===== config.mk =====
export PLATFORM = asap7
export DESIGN_NAME = fp_div_prep
export DESIGN_NICKNAME = d
export VERILOG_FILES = /design/src/rtl/fp_div_prep.sv
export SDC_FILE = /design/constraint.sdc
export NUM_CORES = 1
export LEC_CHECK = 0
export BUFFER_PORTS_ARGS = -buffer_cell BUFx4_ASAP7_75t_R
export CORE_ASPECT_RATIO = 0.9
export CORE_MARGIN = 0.5
export CORE_UTILIZATION = 56
export CORNER = BC
export CTS_BUF_LIST = BUFx8_ASAP7_75t_R
export CTS_CLUSTER_SIZE = 30
export DETAILED_ROUTE_END_ITERATION = 10
export HOLD_SLACK_MARGIN = 6.0
export PLACE_DENSITY = 0.86
export SLEW_MARGIN = 15
export SYNTH_ARGS = -nofsm -noshare
export SYNTH_HDL_FRONTEND = slang
export SYNTH_SLANG_ARGS = --single-unit

===== constraint.sdc =====
# times in ps, capacitances in fF
create_clock -name clk -period 260 [get_ports clk]
set_input_delay 26 -clock clk [delete_from_list [all_inputs] [get_ports clk]]
set_output_delay 26 -clock clk [all_outputs]
set_load 2 [all_outputs]

===== src/rtl/fp_div_prep.sv =====
// fp_div_prep -- operand preparation ahead of the Newton-Raphson divider core.
//
// Two-stage valid/ready pipeline. Stage 1 classifies both IEEE-754 single
// operands (NaN / Inf / Zero, subnormals treated as zero). Stage 2 resolves
// special quotients and rescales the divisor mantissa into [0.5,1) by forcing
// its exponent to 126.
//
// Ports:
//   clk, rst_n          clock (rising edge), asynchronous active-low reset
//   in_valid/in_ready   operand handshake; in_a dividend, in_b divisor
//   out_valid/out_ready result handshake toward the divider
//   out_a               dividend, subnormals flushed to signed zero
//   out_d               divisor with exponent forced to 126
//   out_exp_b           original biased divisor exponent
//   out_sign            quotient sign
//   out_special         quotient fully determined, bypass the divider
//   out_special_val     that quotient (zero when out_special=0)
//   special_cnt         saturating count of delivered special results
//   flush               synchronous clear of both stages
module fp_div_prep #(
  parameter int unsigned CNT_W = 16,
  parameter logic [31:0] QNAN  = 32'h7FC00000
) (
  input  logic             clk,
  input  logic             rst_n,
  input  logic             in_valid,
  output logic             in_ready,
  input  logic [31:0]      in_a,
  input  logic [31:0]      in_b,
  output logic             out_valid,
  input  logic             out_ready,
  output logic [31:0]      out_a,
  output logic [31:0]      out_d,
  output logic [7:0]       out_exp_b,
  output logic             out_sign,
  output logic             out_special,
  output logic [31:0]      out_special_val,
  output logic [CNT_W-1:0] special_cnt,
  input  logic             flush
);

  localparam logic [7:0] EXP_MAX  = 8'hFF;
  localparam logic [7:0] EXP_HALF = 8'd126;
  localparam int CLS_NAN  = 2;
  localparam int CLS_INF  = 1;
  localparam int CLS_ZERO = 0;

  // Class bits {nan, inf, zero}; exponent 0 counts as zero (DAZ).
  function automatic logic [2:0] classify(input logic [31:0] x);
    logic exp_max;
    logic man_nz;
    exp_max = (x[30:23] == EXP_MAX);
    man_nz  = |x[22:0];
    return {exp_max && man_nz, exp_max && !man_nz, x[30:23] == 8'd0};
  endfunction

  // Returns {special, value}; branch order sets the priority.
  function automatic logic [32:0] resolve(input logic [2:0] ca, input logic [2:0] cb,
                                          input logic sign);
    if (ca[CLS_NAN] || cb[CLS_NAN] || (ca[CLS_ZERO] && cb[CLS_ZERO]) ||
        (ca[CLS_INF] && cb[CLS_INF]))
      return {1'b1, QNAN};
    else if (ca[CLS_INF] || (cb[CLS_ZERO] && !ca[CLS_ZERO]))
      return {1'b1, sign, EXP_MAX, 23'h0};
    else if (ca[CLS_ZERO] || cb[CLS_INF])
      return {1'b1, sign, 31'h0};
    else
      return 33'h0;
  endfunction

  function automatic logic [CNT_W-1:0] sat_inc(input logic [CNT_W-1:0] c);
    return (&c) ? c : c + {{(CNT_W-1){1'b0}}, 1'b1};
  endfunction

  logic        vld_p1, vld_p2;
  logic [31:0] a_p1, b_p1;
  logic [2:0]  cls_a_p1, cls_b_p1;
  logic        sign_p1;
  logic [31:0] a_p2, d_p2, special_val_p2;
  logic [7:0]  exp_b_p2;
  logic        sign_p2, special_p2;
  logic        ld_p2;
  logic [32:0] res_p1;

  // Stage 2 takes a new op when empty or draining; stage 1 likewise, which
  // makes in_ready combinational from out_ready.
  assign ld_p2    = !vld_p2 || out_ready;
  assign in_ready = !vld_p1 || ld_p2;
  assign res_p1   = resolve(cls_a_p1, cls_b_p1, sign_p1);

  // ---- stage 1: classify ----
  always_ff @(posedge clk or negedge rst_n) begin
    if (!rst_n) begin
      vld_p1   <= 1'b0;
      a_p1     <= '0;
      b_p1     <= '0;
      cls_a_p1 <= '0;
      cls_b_p1 <= '0;
      sign_p1  <= 1'b0;
    end else begin
      if (flush)
        vld_p1 <= 1'b0;
      else if (in_ready)
        vld_p1 <= in_valid;
      if (in_valid && in_ready) begin
        a_p1     <= in_a;
        b_p1     <= in_b;
        cls_a_p1 <= classify(in_a);
        cls_b_p1 <= classify(in_b);
        sign_p1  <= in_a[31] ^ in_b[31];
      end
    end
  end

  // ---- stage 2: resolve ----
  always_ff @(posedge clk or negedge rst_n) begin
    if (!rst_n) begin
      vld_p2         <= 1'b0;
      a_p2           <= '0;
      d_p2           <= '0;
      exp_b_p2       <= '0;
      sign_p2        <= 1'b0;
      special_p2     <= 1'b0;
      special_val_p2 <= '0;
    end else begin
      if (flush)
        vld_p2 <= 1'b0;
      else if (ld_p2)
        vld_p2 <= vld_p1;
      if (vld_p1 && ld_p2) begin
        a_p2           <= cls_a_p1[CLS_ZERO] ? {a_p1[31], 31'h0} : a_p1;
        d_p2           <= {1'b0, EXP_HALF, b_p1[22:0]};
        exp_b_p2       <= b_p1[30:23];
        sign_p2        <= sign_p1;
        special_p2     <= res_p1[32];
        special_val_p2 <= res_p1[31:0];
      end
    end
  end

  always_ff @(posedge clk or negedge rst_n) begin
    if (!rst_n)
      special_cnt <= '0;
    else if (vld_p2 && out_ready && special_p2)
      special_cnt <= sat_inc(special_cnt);
  end

  assign out_valid       = vld_p2;
  assign out_a           = a_p2;
  assign out_d           = d_p2;
  assign out_exp_b       = exp_b_p2;
  assign out_sign        = sign_p2;
  assign out_special     = special_p2;
  assign out_special_val = special_val_p2;

endmodule


Word-level counts from Yosys, hierarchy flattened:

Index checks and enable logic that the tools add are counted.
Widths: inputs -> output; s select.

* add/sub/neg operators: 1
* equality and inequality tests: 2
* mux-type cells: 8
* bitwise logic cells: 2
* reductions and logical operators: 31

Operators by type and width (number)
* $mux 33: 3
* $reduce_or 23->1: 2
* $mux 31: 1
* $add 16x1->16 const B: 1
* $eq 8x8->1 const B: 2
* $logic_not 8->1: 2
* $reduce_and 16->1: 1
* $logic_and 1x1->1: 11
* $logic_or 1x1->1: 7
* $logic_not 1->1: 5
* $mux 1: 4
* $reduce_bool 2->1: 2
* $reduce_and 2->1: 1
* $not 1->1: 1
* $xor 1x1->1: 1

* flip-flop bits (word level): 186
* bits of input ports: 69

Logic depth before layout (Yosys ltp):

Gate-level depths: netlist of run 1.

* depth after elaboration: 5
* depth in mapped cells: 7
* depth with buffers taken out: 4

Worst setup path after synthesis of run 1:

OpenSTA, ideal clock, no wires.

* path kind: reg-to-reg
* start point: register special_cnt[3]
* end point: register special_cnt[8]
* arrival time: 177.4 ps
* path slack: 67.2 ps
* stages on the path, launching flop included: 5
* clock period less this slack: 192.8 ps
* cells stage by stage: DFFASRHQNx1 > OR5x1 > OR3x2 > OR5x1 > XNOR2x1

* longest elaborated chain between the ends: 3

Ends and longest elaborated chain
* start: declaration: RTL line 38 `output logic [CNT_W-1:0] special_cnt,`
* start signal: assignment: RTL line 145 `special_cnt <= sat_inc(special_cnt);`
* parallel branches: the longest is 3 deep, another holds $add 16x1->16

Several ways; the timed one is not identified.
A chain may end at the register's enable or synchronous reset.

Worst setup path after layout of run 1:

* start point: register vld_p1
* end point: register a_p1[21]

* longest elaborated chain between the ends: 3

Ends and longest elaborated chain
* start: declaration: RTL line 75 `logic vld_p1, vld_p2;`
* start signal: assignment: RTL line 104 `vld_p1 <= in_valid;`
* $logic_not 1->1: RTL line 88 `assign in_ready = !vld_p1 || ld_p2;`
* $logic_or 1x1->1: RTL line 88
* $logic_and 1x1->1: RTL line 105 `if (in_valid && in_ready) begin`
* end signal: assignment: RTL line 106 `a_p1 <= in_a;`
* end: declaration: RTL line 76 `logic [31:0] a_p1, b_p1;`

No other way between the ends.

==> results of run 1 <==
-- sequential cells by signal (all words and copies together), names as in the netlist, 3 cells and up --
signal / flops
cls_a_p1: 3
out_special_val: 3
cls_b_p1: 3
out_d: 24
out_exp_b: 8
special_cnt: 16
a_p1: 32
out_a: 32
b_p1: 31
-- cells in the mapped netlist, types with 2 or more instances --
| cell | count | share of area |
|---|---|---|
| DFFASRHQNx1 | 157 | 0.57 |
| INVx1 | 94 | 0.039 |
| NOR2x1 | 67 | 0.056 |
| AO21x1 | 65 | 0.054 |
| BUFx2 | 65 | 0.045 |
| OR3x1 | 46 | 0.039 |
| NAND2x1 | 37 | 0.031 |
| OA21x2 | 36 | 0.035 |
| OAI21x1 | 33 | 0.037 |
| OR4x1 | 18 | 0.018 |
| OR5x1 | 10 | 0.011 |
| XNOR2x2 | 8 | 0.012 |
| AOI21x1 | 5 | 0.0056 |
| BUFx3 | 5 | 0.0042 |
| AND4x1 | 4 | 0.0039 |
| AND5x1 | 4 | 0.0045 |
| NOR3x1 | 4 | 0.0061 |
| OAI22x1 | 4 | 0.0056 |
| OR2x2 | 4 | 0.0034 |
| OA211x2 | 3 | 0.0034 |
| AND2x2 | 2 | 0.0017 |
| AND3x1 | 2 | 0.0017 |
| AOI22x1 | 2 | 0.0028 |
| XNOR2x1 | 2 | 0.0034 |
-- metrics by stage --
step	setup WS [ps]	total power [W]	area (um2)
2_1_floorplan	67.2	0.00145	112
3_3_place_gp	58.0	0.00172	129
3_5_place_dp	51.9	0.00173	129
4_1_cts	49.6	0.00240	138
5_1_grt	43.4	0.00246	138
6_report	46.5	0.00240	138
-- metal layers --
layer,share of wire,track usage
M7,0,0
M6,0,0
M5,0.048,0.0411
M4,0.13,0.0374
M3,0.49,0.233
M2,0.33,0.278
-- power groups by stage --
stage	registers, W	logic [W]	clock network, W
CTS	0.00104	0.000694	0.000658
global placement	0.00106	0.000663	0
floorplan	0.00104	0.000411	0
detailed placement	0.00106	0.000669	0
finish	0.00105	0.000695	0.000655
global route	0.00105	0.000727	0.000683
-- final timing paths --
kind	to	slack (ps)
max in group asynchronous	a_p1[3]	185
max reg2reg	a_p1[21]	46
min	b_p1[0]	8
max	a_p1[21]	46
min reg2reg	out_d[24]	37
min in group asynchronous	cls_a_p1[0]	12
-- worst min-delay path, delay by kind of cell --
| family | cells | cell delay [ps] |
|---|---|---|
| AO/OA/AOI/OAI | 1 | 15 |
| buffers and inverters | 2 | 28 |
-- cell families after synthesis --
logic type	count (synthesis)
AO/OA/AOI/OAI	149
XOR/XNOR	11
buffers and inverters	165
flip-flops	157
other	2
AND/OR/NAND/NOR	200
-- cell type report --
class / count / area, um2 / area share
clock inverter: 15 / 1.02 / 0.00741
multi-input combinational: 360 / 35.6 / 0.259
clock buffer: 17 / 2.97 / 0.0216
tap: 94 / 2.74 / 0.0199
timing repair buffer: 250 / 23.7 / 0.172
tie: 182 / 7.96 / 0.0578
inverter: 95 / 4.17 / 0.0303
sequential: 157 / 59.5 / 0.432
==> metrics.txt, run 1 <==
simple-gate share of the synthesized area 0.178; floorplan die height 14.0 um; final setup fails 0; Worst-Skew Late Latency 48 ps; startpoint types register; Reg-to-Reg Start vld_p1; slew at the pin closest to its max-slew limit 111 ps; Worst setup EP type register; HP Start in_b[0]; clock sink count 157; HP Class in2reg; TritonCTS buffer count 17; final WL 2.05 mm; Max clock buf depth 2; Finished Layout Cells 1170; switching power 0.000777 W; Synth async-reset ratio 1.00; crit share post-route 0.821; GRT Resource Usage Total 0.119; CTS tree built; net switching fraction of the power 0.324; Clock power frac 0.273; CP max stage delay 56 ps; status finished, final reports clean; HPWL after DPL 1.45 mm; initial core utilization 0.575; Pint 0.00162 W; DR pass1 iterations 4; # Post-CTS Setup Buffers 0; Fin. Hold Viols 0; post-synthesis compound-gate area fraction 0.145; adder-cell share of the synthesized area 0; Chip Width 15.4 um; worst setup path start vld_p1; unrepaired setup endpoints after global routing false; relative slew slack 0.654; drt drc 0; CP Buf/Inv Count 1; Core Util, Final 0.758; first-pass GRT wire length 3.32 mm; cell count of the worst hold path 3; remaining antenna violation count 0; Reg power frac 0.436; First DRT Iteration DRCs 159; area grow syn2layout 31.8%; total die area 215 um2; vias in the first global route 7018; drt wl/cell 1.76 um; M4 WL 266 um; DR vias/cell 6.45; CTS root buf BUFx8; antenna diode count 0; crit path DAT 247 ps; largest net degree at the start of global routing 60; Post-Syn Instances 684; Filler cells 888; setup TNS 0 ps; post-synthesis xor/xnor area fraction 0.0172; Post-Synthesis Cell Area 104 um2; Reg clk slew, reported paths 15 ps; flops & latches, synth 157; P per Cell Area 17400 nW/um2; most frequent cells in the layout BUFx4 (167), DFFASRHQNx1 (157), TIEHIx1 (157); wire length on M2 685 um; stages on the worst setup path 5; dpl cells 1068; warnings from Yosys 1; register area share after synthesis 0.570; CP delay by family, top simple AND/OR/NAND/NOR gates; worst hold margin 7.89 ps; maxcap violations 0; I/O pin total 193; floorplan core area 182 um2; CP Max Fanout 28; Rows 47; grt ovf 0; Synth Flop Type DFFASRHQNx1; Worst path slowest cell DFFASRHQNx1; M3 wire len 1.00 mm; combinational cell fraction of total power 0.290; via count 7550; cell chain of the critical path OR3x1 -> AND2x4 -> BUFx6f -> NOR2x1 -> AO21x1; Layout Nets 1132; Fmax achieved 4680 MHz; syn avg cell area 0.153 um2; Req. time, crit path 293 ps; critical path class reg2reg; R2R depth 5; max-slew violations 0; Synth cell types 31; H-tree depth 4; hold_buf cts 69; Port Buffers 167; CTS resizes 0; Max VDD drop 5.68 mV; ratio of cells with drive above 1 in the final layout 0.312; LEAKAGE 64.3 nW; main combinational cell family by area after synthesis simple AND/OR/NAND/NOR gates; Clock Skew 3.89 ps; GPL Wtd Cong 0.568; commonest non-fill, non-tap cell in the layout BUFx4; Tmin final 214 ps
No activity file was read; power rests on OpenSTA's default activity.
==> run 2, diff against run 1 <==
--- a/config.mk
+++ b/config.mk
@@ -8,13 +8,13 @@
 export BUFFER_PORTS_ARGS = -buffer_cell BUFx4_ASAP7_75t_R
 export CORE_ASPECT_RATIO = 0.9
 export CORE_MARGIN = 0.5
-export CORE_UTILIZATION = 56
+export CORE_UTILIZATION = 51
 export CORNER = BC
 export CTS_BUF_LIST = BUFx8_ASAP7_75t_R
 export CTS_CLUSTER_SIZE = 30
 export DETAILED_ROUTE_END_ITERATION = 10
 export HOLD_SLACK_MARGIN = 6.0
-export PLACE_DENSITY = 0.86
+export PLACE_DENSITY = 0.83
 export SLEW_MARGIN = 15
 export SYNTH_ARGS = -nofsm -noshare
 export SYNTH_HDL_FRONTEND = slang
==> constraint.sdc (replaced) <==
# times in ps, capacitances in fF
create_clock -name clk -period 170 [get_ports clk]
set_input_delay 17 -clock clk [delete_from_list [all_inputs] [get_ports clk]]
set_output_delay 17 -clock clk [all_outputs]
set_load 2 [all_outputs]
==> metrics.txt, run 2 (same netlist as run 1, synthesis figures left out) <==
DR vias/cell 6.37 (-1.3%); Reg power frac 0.405 (-0.031); Reg-to-Reg Start special_cnt[1]; clock sink count 157 (unchanged); I/O pin total 193 (unchanged); setup TNS -98.4 ps (-98.4 ps); via count 8190 (+8.5%); Fin. Hold Viols 0 (unchanged); Worst path slowest cell OR5x1; Port Buffers 167 (unchanged); drt drc 0 (unchanged); final setup fails 13 (+13); CTS tree built; Clock Skew 3.47 ps (-0.416 ps); Max clock buf depth 2 (unchanged); CTS root buf BUFx8; CP delay by family, top simple AND/OR/NAND/NOR gates; remaining antenna violation count 0 (unchanged); area grow syn2layout 42.5%; max-slew violations 0 (unchanged); Worst setup EP type register; net switching fraction of the power 0.323 (-0.00147); M2 Usage GRT 0.276 (-0.00201); Layout Nets 1244 (+9.9%); Req. time, crit path 203 ps (-91 ps); Reg clk slew, reported paths 15 ps (about the same); maxcap violations 0 (unchanged); Tmin final 183 ps (-30.5 ps); most frequent cells in the layout BUFx4 (166), DFFASRHQNx1 (157), TIEHIx1 (157); Chip Width 16.1 um (+4.5%); vias in the first global route 7568 (+7.8%); M3 wire len 1.16 mm (+16%); LEAKAGE 73.7 nW (+15%); P per Cell Area 25800 nW/um2 (+48%); Max VDD drop 9.86 mV (+74%); cell chain of the critical path OR5x1 -> OR3x2 -> OR3x1 -> XNOR2x2; Fmax achieved 5460 MHz (+17%); dpl ws -12.2 ps (-64.2 ps); Core Util, Final 0.734 (-0.0239); worst setup path start special_cnt[1]; HP Class in2reg; H-tree depth 4 (unchanged); final WL 2.29 mm (+12%); final worst-path setup slack -13.1 ps (-59.5 ps); HP Start in_b[7]; slew at the pin closest to its max-slew limit 83.0 ps (-27.7 ps); GRT Resource Usage Total 0.118 (-0.000755); crit share post-route 1.08 (+0.256); unrepaired setup endpoints after global routing true; M3 usage in global routing 0.240 (+0.00756); crit path DAT 216 ps (-31 ps); Worst-Skew Late Latency 48 ps (about the same); relative slew slack 0.741 (+0.0866); First DRT Iteration DRCs 223 (+40%); largest net degree at the start of global routing 32 (-47%); startpoint types register; wire length on M2 772 um (+13%); TritonCTS buffer count 17 (unchanged); grt M4 use 0.0309 (-0.00648); initial core utilization 0.515 (-0.0598); CP Buf/Inv Count 0 (-1); GPL Wtd Cong 0.566 (-0.21%); floorplan core area 203 um2 (+12%); total die area 234 um2 (+9.1%); commonest non-fill, non-tap cell in the layout BUFx4; Clock power frac 0.260 (-0.013); combinational cell fraction of total power 0.334 (+0.044); switching power 0.00124 W (+60%); M4 WL 267 um (+0.38%); grt ovf 0 (unchanged); Final Power 0.00384 W (+60%); Rows 50 (+6.4%); antenna diode count 0 (unchanged); failing checks setup timing; drt wl/cell 1.78 um (+1.5%); first-pass GRT wire length 3.59 mm (+8.1%); Pint 0.00260 W (+61%); critical path class reg2reg; HPWL after DPL 1.55 mm (+6.7%); gr busiest metal M2; status complete, but fails checks; CP max stage delay 44 ps (-11 ps); ratio of cells with drive above 1 in the final layout 0.390 (+0.0781); DR pass1 iterations 4 (unchanged); floorplan die height 14.6 um (+4.5%); CP Max Fanout 7 (-75%)
run 2: per-layer routing:
layer | part of all wire | vias up
M2 | 0.34 | 4368
M4 | 0.12 | 142
M1 | - | 2993
M3 | 0.51 | 687
M5 | 0.040 | 0
M7 | 0 | -
M6 | 0 | 0
run 2: layout make-up:
cell class                 instances  area (um2)
fill                             867        53.8
inverter                          95        4.21
sequential                       157        59.5
tap                              100        2.92
timing repair buffer             361        33.9
tie                              182        7.96
clock buffer                      17        2.97
multi-input combinational        361        36.4
clock inverter                    13       0.948
run 2: path summary, 6_finish.rpt:
path	to	slack, ps	cells after the start
min in group asynchronous	out_a[0]	14	4
max in group asynchronous	out_d[19]	119	4
worst max register to register	special_cnt[13]	-13	4
worst min register to register	out_a[4]	38	1
worst min-delay path	b_p1[7]	11	4
worst max-delay path	special_cnt[13]	-13	4
run 2: repair_timing:
action,4_1_cts,5_1_grt
gates resized for setup,3,18
setup endpoints to repair,67,63
setup buffers,7,6
hold buffers,133,1
cloned,0,3
endpoints found under the hold margin,92,1
pin swaps,18,12
run 2: power groups by stage:
stage	combinational (W)	sequential (W)	clock, W
final	0.00128	0.00156	0.00100
after global routing	0.00133	0.00157	0.00105
after global placement	0.00115	0.00158	0
after floorplan	0.000642	0.00160	0
after CTS	0.00126	0.00156	0.00101
after detailed placement	0.00116	0.00158	0
run 2: worst min-delay path: stages:
cell and delay (ps):
BUFx2 10, BUFx4 17, BUFx2 13, AO21x1 14
run 2: through the flow:
| stage | area, um2 | cells | hold WS (ps) |
|---|---|---|---|
| finish | 149 | 1286 | 11.1 |
| floorplan | 114 | 864 | 0.0965 |
| global route | 149 | 1286 | 8.41 |
| detailed placement | 133 | 1106 | 27.9 |
| global placement | 133 | 1106 | 28.6 |
| CTS | 147 | 1276 | 6.05 |
==> run 3, diff against run 2 <==
==> constraint.sdc (replaced) <==
# times in ps, capacitances in fF
create_clock -name clk -period 165 [get_ports clk]
set_input_delay 16.5 -clock clk [delete_from_list [all_inputs] [get_ports clk]]
set_output_delay 16.5 -clock clk [all_outputs]
set_load 2 [all_outputs]
==> metrics.txt, run 3 (same netlist as run 1, synthesis figures left out) <==
Core Util, Final 0.780 (+0.0454); GPL Wtd Cong 0.563 (-0.64%); maxcap violations 0 (unchanged); multi-input logic area 40.1 um2 (+10%); antenna diode count 0 (unchanged); final worst-path setup slack -15.0 ps (-1.89 ps); Fmax achieved 5560 MHz (+1.7%); Reg clk slew, reported paths 14 ps (about the same); drt drc 0 (unchanged); startpoint types register; area grow syn2layout 51.3%; grt ovf 0 (unchanged); slew at the pin closest to its max-slew limit 68.4 ps (-14.6 ps); drt wl/cell 1.92 um (+7.7%); remaining antenna violation count 0 (unchanged); TritonCTS buffer count 17 (unchanged); P per Cell Area 26400 nW/um2 (+2.3%); largest net degree at the start of global routing 33 (+3.1%); max-slew violations 0 (unchanged); first-pass GRT wire length 3.83 mm (+6.5%); Tmin final 180 ps (-3.11 ps); GRT Resource Usage Total 0.126 (+0.00784); most frequent cells in the layout BUFx4 (166), DFFASRHQNx1 (157), TIEHIx1 (157); crit path DAT 214 ps (-2 ps); Worst-Skew Late Latency 48 ps (about the same); dpl cells 1110 (+0.36%); vias in the first global route 7767 (+2.6%); unrepaired setup endpoints after global routing true; Rows 50 (unchanged); HP Class in2reg; Clock Skew 3.26 ps (-0.214 ps); crit share post-route 1.09 (+0.0138); failing checks setup timing; Max VDD drop 9.78 mV (-0.84%); cell chain of the critical path OR5x1 -> OR3x2 -> OR3x1 -> XNOR2x2; CTS root buf BUFx8; initial core utilization 0.515 (unchanged); Worst setup EP type register; final WL 2.53 mm (+10%); H-tree depth 4 (unchanged); clock sink count 157 (unchanged); M3 wire len 1.31 mm (+13%); commonest non-fill, non-tap cell in the layout BUFx4; LEAKAGE 81.7 nW (+11%); Port Buffers 167 (unchanged); First DRT Iteration DRCs 204 (-8.5%); wire length on M2 836 um (+8.3%); M4 WL 294 um (+10%); ratio of cells with drive above 1 in the final layout 0.452 (+0.0615); DR pass1 iterations 4 (unchanged); Filler cells 840 (-3.1%); via count 8496 (+3.7%); Layout Nets 1273 (+2.3%); CP max stage delay 43 ps (about the same); Finished Layout Cells 1317 (+2.4%); I/O pin total 193 (unchanged); Max clock buf depth 2 (unchanged); DR vias/cell 6.45 (+1.3%); Worst path slowest cell DFFASRHQNx1; floorplan core area 203 um2 (unchanged); Fin. Hold Viols 0 (unchanged); CTS tree built; Req. time, crit path 199 ps (-4 ps); HPWL after DPL 1.52 mm (-1.6%); final setup fails 124 (+111); Seq. cell area 59.5 um2 (unchanged); relative slew slack 0.786 (+0.0457); total die area 234 um2 (unchanged); Final Power 0.00417 W (+8.6%); status complete, but fails checks; dpl ws -15.4 ps (-3.22 ps); critical path class reg2reg; CP Max Fanout 7 (unchanged); floorplan die height 14.6 um (unchanged); Chip Width 16.1 um (unchanged)
## run 3: changes by cell type in the layout (fill, tap and decap cells not counted), moves of 2 or more
cell | previous run | this run
NOR2x1 | 56 | 6
NOR2x2 | 12 | 62
BUFx12f | 4 | 16
BUFx3 | 37 | 47
BUFx4f | 2 | 7
NAND2x1 | 37 | 33
NAND2x2 | 0 | 4
INVx3 | 5 | 2
AND2x6 | 0 | 2
CKINVDCx5p33 | 0 | 2
INVx5 | 1 | 3
## run 3: worst paths after layout
| check | start | endpoint | slack, ps | depth (start not counted) |
|---|---|---|---|---|
| worst max-delay path | special_cnt[0] | special_cnt[12] | -15 | 4 |
| worst min-delay path | in_b[31] | sign_p1 | 6 | 3 |
| worst max register to register | special_cnt[0] | special_cnt[12] | -15 | 4 |
| worst min register to register | out_d[24] | out_d[24] | 38 | 1 |
| max in group asynchronous | rst_n | out_valid | 120 | 4 |
| min in group asynchronous | rst_n | out_exp_b[2] | 16 | 4 |
## run 3: where the power goes
| part | internal (W) | leakage (nW) | switching [W] | total (W) |
|---|---|---|---|---|
| clock network | 0.000539 | 3.56 | 0.000567 | 0.00111 |
| logic | 0.000801 | 59.9 | 0.000645 | 0.00145 |
| registers | 0.00146 | 18.3 | 0.000164 | 0.00162 |
## run 3: layout make-up
type,count,area share
sequential,157,0.377
multi-input combinational,363,0.254
clock inverter,14,0.00987
timing repair buffer,388,0.244
clock buffer,18,0.0199
tap,100,0.0185
tie,182,0.0504
inverter,95,0.0270
## run 3: worst max-delay path, delay by kind of cell (launching register included)
family / cells / cell delay [ps]
xor+xnor: 1 / 21
flops: 1 / 43
simple gates: 3 / 101
## run 3: per-stage QoR
step	instance area [um2]	setup TNS, ps	hold slack (ps)
CTS	151	-320	6.31
floorplan	115	-748	-0.403
global placement	133	-95.0	25.8
detailed placement	133	-106	25.8
finish	158	-662	6.26
global route	158	-1264	6.21
## run 3: per-layer routing
| layer | track usage | part of all wire |
|---|---|---|
| M6 | 0 | 0 |
| M4 | 0.0357 | 0.12 |
| M3 | 0.259 | 0.52 |
| M5 | 0.0307 | 0.034 |
| M2 | 0.293 | 0.33 |
| M7 | 0 | 0 |
## run 3: repair_timing
action | CTS | global route
setup buffers | 5 | 16
cloned | 13 | 8
setup endpoints to repair | 65 | 141
pin swaps | 18 | 34
endpoints found under the hold margin | 88 | 0
hold buffers | 133 | 0
gates resized for setup | 44 | 83
